`src/rtl/pipelined_alu.sv`:
```
// Registered XLEN-bit ALU behind a valid/ready handshake.
// Single-cycle ops finish in one cycle; MUL is an XLEN-step shift-add.
module pipelined_alu #(
  parameter int XLEN = 64
) (
  input  logic            clk,
  input  logic            rst_n,
  input  logic            in_valid,
  output logic            in_ready,
  input  logic [XLEN-1:0] a,
  input  logic [XLEN-1:0] b,
  input  logic [3:0]      alu_control_signal,
  output logic            out_valid,
  input  logic            out_ready,
  output logic [XLEN-1:0] alu_result,
  output logic            flag_zero,
  output logic            flag_carry,
  output logic            flag_ovf,
  output logic            flag_illegal
);
  localparam int SHW = $clog2(XLEN);

  localparam logic [3:0] OP_AND  = 4'b0000;
  localparam logic [3:0] OP_OR   = 4'b0001;
  localparam logic [3:0] OP_ADD  = 4'b0010;
  localparam logic [3:0] OP_SLL  = 4'b0011;
  localparam logic [3:0] OP_XOR  = 4'b0100;
  localparam logic [3:0] OP_SRL  = 4'b0101;
  localparam logic [3:0] OP_SUB  = 4'b0110;
  localparam logic [3:0] OP_SRA  = 4'b0111;
  localparam logic [3:0] OP_SLT  = 4'b1000;
  localparam logic [3:0] OP_SLTU = 4'b1001;
  localparam logic [3:0] OP_MUL  = 4'b1010;

  typedef enum logic [1:0] {IDLE, MUL, DONE} state_t;

  state_t          state;
  logic [SHW-1:0]  cnt;
  logic [XLEN-1:0] mcand, mplier, acc, acc_nx;

  logic            accept, is_sub, ill_c, carry_c, ovf_c;
  logic [XLEN-1:0] b_eff, res_c;
  logic [XLEN:0]   sum;
  logic [SHW-1:0]  shamt;

  assign in_ready  = (state == IDLE) || (state == DONE && out_ready);
  assign out_valid = (state == DONE);
  assign accept    = in_valid && in_ready;

  // SUB reuses the adder as a + ~b + 1, so carry=1 means no borrow.
  always_comb begin
    is_sub  = (alu_control_signal == OP_SUB);
    b_eff   = is_sub ? ~b : b;
    sum     = {1'b0, a} + {1'b0, b_eff} + {{XLEN{1'b0}}, is_sub};
    shamt   = b[SHW-1:0];
    res_c   = '0;
    ill_c   = 1'b0;
    carry_c = 1'b0;
    ovf_c   = 1'b0;
    case (alu_control_signal)
      OP_AND:  res_c = a & b;
      OP_OR:   res_c = a | b;
      OP_XOR:  res_c = a ^ b;
      OP_ADD, OP_SUB: begin
        res_c   = sum[XLEN-1:0];
        carry_c = sum[XLEN];
        ovf_c   = (a[XLEN-1] == b_eff[XLEN-1]) && (sum[XLEN-1] != a[XLEN-1]);
      end
      OP_SLL:  res_c = a << shamt;
      OP_SRL:  res_c = a >> shamt;
      OP_SRA:  res_c = $unsigned($signed(a) >>> shamt);
      OP_SLT:  res_c = {{(XLEN-1){1'b0}}, ($signed(a) < $signed(b))};
      OP_SLTU: res_c = {{(XLEN-1){1'b0}}, (a < b)};
      OP_MUL:  res_c = '0;
      default: ill_c = 1'b1;
    endcase
  end

  assign acc_nx = acc + (mplier[0] ? mcand : '0);

  always_ff @(posedge clk or negedge rst_n) begin
    if (!rst_n) begin
      state        <= IDLE;
      cnt          <= '0;
      mcand        <= '0;
      mplier       <= '0;
      acc          <= '0;
      alu_result   <= '0;
      flag_zero    <= 1'b0;
      flag_carry   <= 1'b0;
      flag_ovf     <= 1'b0;
      flag_illegal <= 1'b0;
    end else begin
      case (state)
        MUL: begin
          acc    <= acc_nx;
          mcand  <= mcand << 1;
          mplier <= mplier >> 1;
          cnt    <= cnt - 1'b1;
          if (cnt == '0) begin
            state        <= DONE;
            alu_result   <= acc_nx;
            flag_zero    <= (acc_nx == '0);
            flag_carry   <= 1'b0;
            flag_ovf     <= 1'b0;
            flag_illegal <= 1'b0;
          end
        end
        default: begin
          // DONE without out_ready leaves in_ready low: hold everything.
          if (in_ready) begin
            if (!accept) begin
              state <= IDLE;
            end else if (alu_control_signal == OP_MUL) begin
              state  <= MUL;
              cnt    <= SHW'(XLEN - 1);
              mcand  <= a;
              mplier <= b;
              acc    <= '0;
            end else begin
              state        <= DONE;
              alu_result   <= res_c;
              flag_zero    <= (res_c == '0);
              flag_carry   <= carry_c;
              flag_ovf     <= ovf_c;
              flag_illegal <= ill_c;
            end
          end
        end
      endcase
    end
  end
endmodule

```
`config.mk`:
```
export PLATFORM = ihp-sg13g2
export DESIGN_NAME = pipelined_alu
export DESIGN_NICKNAME = d
export VERILOG_FILES = /design/src/rtl/pipelined_alu.sv
export SDC_FILE = /design/constraint.sdc
export NUM_CORES = 2
export LEC_CHECK = 0
export BUFFER_PORTS_ARGS = -buffer_cell sg13g2_buf_2
export CAP_MARGIN = 20
export CORE_MARGIN = 25
export CORE_UTILIZATION = 60
export CTS_CLUSTER_SIZE = 4
export DETAILED_ROUTE_END_ITERATION = 8
export HOLD_SLACK_MARGIN = 0.03
export PLACE_DENSITY = 0.78
export SYNTH_ARGS = -nofsm -noshare
export SYNTH_HDL_FRONTEND = slang
export SYNTH_SLANG_ARGS = --single-unit
export TNS_END_PERCENT = 5
```
`constraint.sdc`:
```
create_clock -name clk -period 8.9 [get_ports clk]
set_clock_uncertainty 0.2 [all_clocks]
set_input_delay 0.89 -clock clk [delete_from_list [all_inputs] [get_ports clk]]
set_output_delay 0.89 -clock clk [all_outputs]
set_load 0.02 [all_outputs]
```
==> metrics <==
max-cap violations=0; Final Setup Violations=0; Post-CTS Setup Inserts=0; Synth cell types=37; most frequent cells after synthesis=867 x o21ai_1, 737 x nand2_1, 631 x buf_1; routability congestion estimate=0.7727; Synth top area share=0.1790; Hold WC Path Type=register to register; top cell family by delay on the critical path=buffers and inverters; Worst-Skew Late Latency=0.34 ns; Reg clk slew, reported paths=0.02 ns; compound-gate portion of the synthesized area=0.2455; # clock sinks=268; Overall Global Routing Usage=0.1777; I/O Pins=206; hold buffers post-CTS=0; CP startpoint kind=input port; CP peak stage delay=0.36 ns; Pins Over Slew Limit=0; Hold Slack=0.07747 ns; Area growth syn-to-layout=6.126%; sequential area share after synthesis=0.1790; H-tree level count=4; Die Span Y=399.7 µm; final hold viol count=0; cell count after synthesis=6,196; vias in the first global route=44,313; post-synthesis xor/xnor area fraction=0.07024; CTS resizes=0; routed len/inst=35.29 µm; global-route wire length before repair=330.8 mm; Final period util=0.6276; crit path DAT=5.61 ns; syn_nets=6,332; area leader, netlist=dfrbpq_1; synth warn=1; layout cell share with drive strength beyond 1=0.05197; Worst-Margin Slew=0.7268 ns; Mapped Avg Cell Area=11.84 µm²; status=finished with violations; Area contributors post-synth=dfrbpq_1 18%, o21ai_1 11%, mux2_1 8.2%, nand2_1 7.3%, a21oi_1 6.6%; pins over their fanout limit=1; core area=121,400 µm²; Synth Register Bits=268; antenna-violating nets left=0; die area=159,700 µm²; # Taps=0; HPWL after detailed placement=188.3 mm; Vias=49,019; Initial DRT Pass Iterations=5; Design Power=6286 µW; simple-gate share of the synthesized area=0.2626; Finished Cell Area=77,860 µm²; Slew HR=0.7102; crit path time final=5.586 ns; WL final=226.8 mm; Leak Pwr=3.129 µW; Finished Core Util=0.6416; main combinational cell family by area after synthesis=simple AND/OR/NAND/NOR gates; WP data required=8.93 ns; nets@finish=6,552; max frequency=179.0 MHz; worst-path fanout max=8; antenna violations before repair=0; clk root buf=buf_16; failing checks=max-fanout violations; vias per cell=7.627; most common cell in the synthesized netlist=o21ai_1; Remaining Overflow, GRT=0; DRC errors left=0; critical path class=input port to register; Synth Cell Area=73,370 µm²; largest net degree at the start of global routing=17; Post-DP Area=73,460 µm²; initial DRC count=5,767; post-synthesis mux area share=0.1252; setup TNS=0 ns; Ant. Diodes=0; CP bufs+invs=10; CTS Buf Count=84; Die Wd=399.7 µm; maximum vdd drop=3.775 mV; row cnt=92; Port Buffers=205; CTS tree=built; nature of the critical path endpoint=register; clk buf depth=3; slowest cell on the critical path=a221oi_1; most used cell, CP=buf_1; RSZ-0062 raised after global routing=no; dominant synthesized flop cell=dfrbpq_1; Cell Pwr Density=80.73 nW/µm²; initial core utilization=0.6046
==> layer usage <==
metal   vias to the layer above  track usage  wire, µm
Metal1                    22165            -         -
Metal2                    22221       0.3995     90600
Metal3                     4121       0.2792     97650
Metal4                      512      0.03385     32190
Metal5                        -      0.01157      6339
==> area by class of cell <==
type                    count  area [µm²]
flip-flops and latches    268       13130
repair buffers            980        7484
multi-input cells        4856       51620
fillers                  6610       43490
clock buffers              97        4400
inverters                 226        1230
==> where the power goes <==
group | internal (µW) | switching, µW | total [µW]
combinational | 757 | 1330 | 2090
sequential | 1900 | 152 | 2050
clock | 1570 | 567 | 2140
==> flip-flops by register name (all words and copies together) (netlist names) <==
register,count
acc,64
alu_result,64
cnt,6
flag_carry,1
flag_illegal,1
flag_ovf,1
flag_zero,1
mcand,64
mplier,64
state,2
==> tightest hold or removal path, cell delays in order, from the launching register on <==
cell and delay, ns:
dfrbpq_1 0.17, nand2_1 0.03, o21ai_1 0.04
==> cell families after synthesis <==
family | Yosys count
xor+xnor | 355
simple gates | 2267
buf+inv | 1072
flops | 268
compound gates | 1819
mux | 415
==> final timing paths <==
| path | from | to | slack [ns] | cells after the start |
|---|---|---|---|---|
| worst max register to register | mplier[0] | flag_zero | 4.44 | 19 |
| min in group asynchronous | rst_n | mplier[33] | 0.68 | 1 |
| worst max-delay path | alu_control_signal[2] | flag_zero | 3.31 | 25 |
| max in group asynchronous | rst_n | acc[15] | 6.48 | 6 |
| worst min register to register | alu_result[30] | alu_result[30] | 0.08 | 2 |
| worst min-delay path | alu_result[30] | alu_result[30] | 0.08 | 2 |
==> metrics by stage <==
stage	setup slack (ns)	std cells
after floorplan	4.766	6196
after global placement	3.325	6330
after detailed placement	3.157	6330
after CTS	3.583	6427
after global routing	3.184	6427
final	3.314	6427
==> layout by cell type, fill, tap and decap left out <==
| master | synthesis | routed |
|---|---|---|
| or2_1 | 71 | 71 |
| nand4_1 | 69 | 69 |
| nand2_2 | 3 | 3 |
| a22oi_1 | 173 | 173 |
| and4_1 | 15 | 15 |
| nor2b_1 | 117 | 117 |
| inv_1 | 226 | 226 |
| nor2b_2 | 1 | 1 |
| a221oi_1 | 149 | 149 |
| xor2_1 | 101 | 101 |
| nand2b_1 | 92 | 92 |
| a21o_1 | 86 | 86 |
| nor3_2 | 8 | 8 |
| and2_1 | 219 | 219 |
| nor3_1 | 149 | 149 |
| nor2_2 | 1 | 1 |
| buf_16 | 7 | 97 |
| mux4_1 | 83 | 83 |
| or4_1 | 11 | 11 |
| mux2_1 | 332 | 332 |
| dfrbpq_1 | 268 | 268 |
| o21ai_1 | 867 | 867 |
| and3_1 | 32 | 32 |
| nor2_1 | 388 | 388 |
| nand2_1 | 737 | 737 |
| nand3b_1 | 19 | 19 |
| a21oi_2 | 14 | 14 |
| or3_1 | 19 | 19 |
| nand3_1 | 265 | 265 |
| buf_1 | 631 | 775 |
| nor4_1 | 46 | 46 |
| buf_2 | 135 | 205 |
| xnor2_1 | 254 | 254 |
| a21oi_1 | 530 | 530 |
| nor4_2 | 5 | 5 |
No activity file was read; power rests on OpenSTA's default activity.
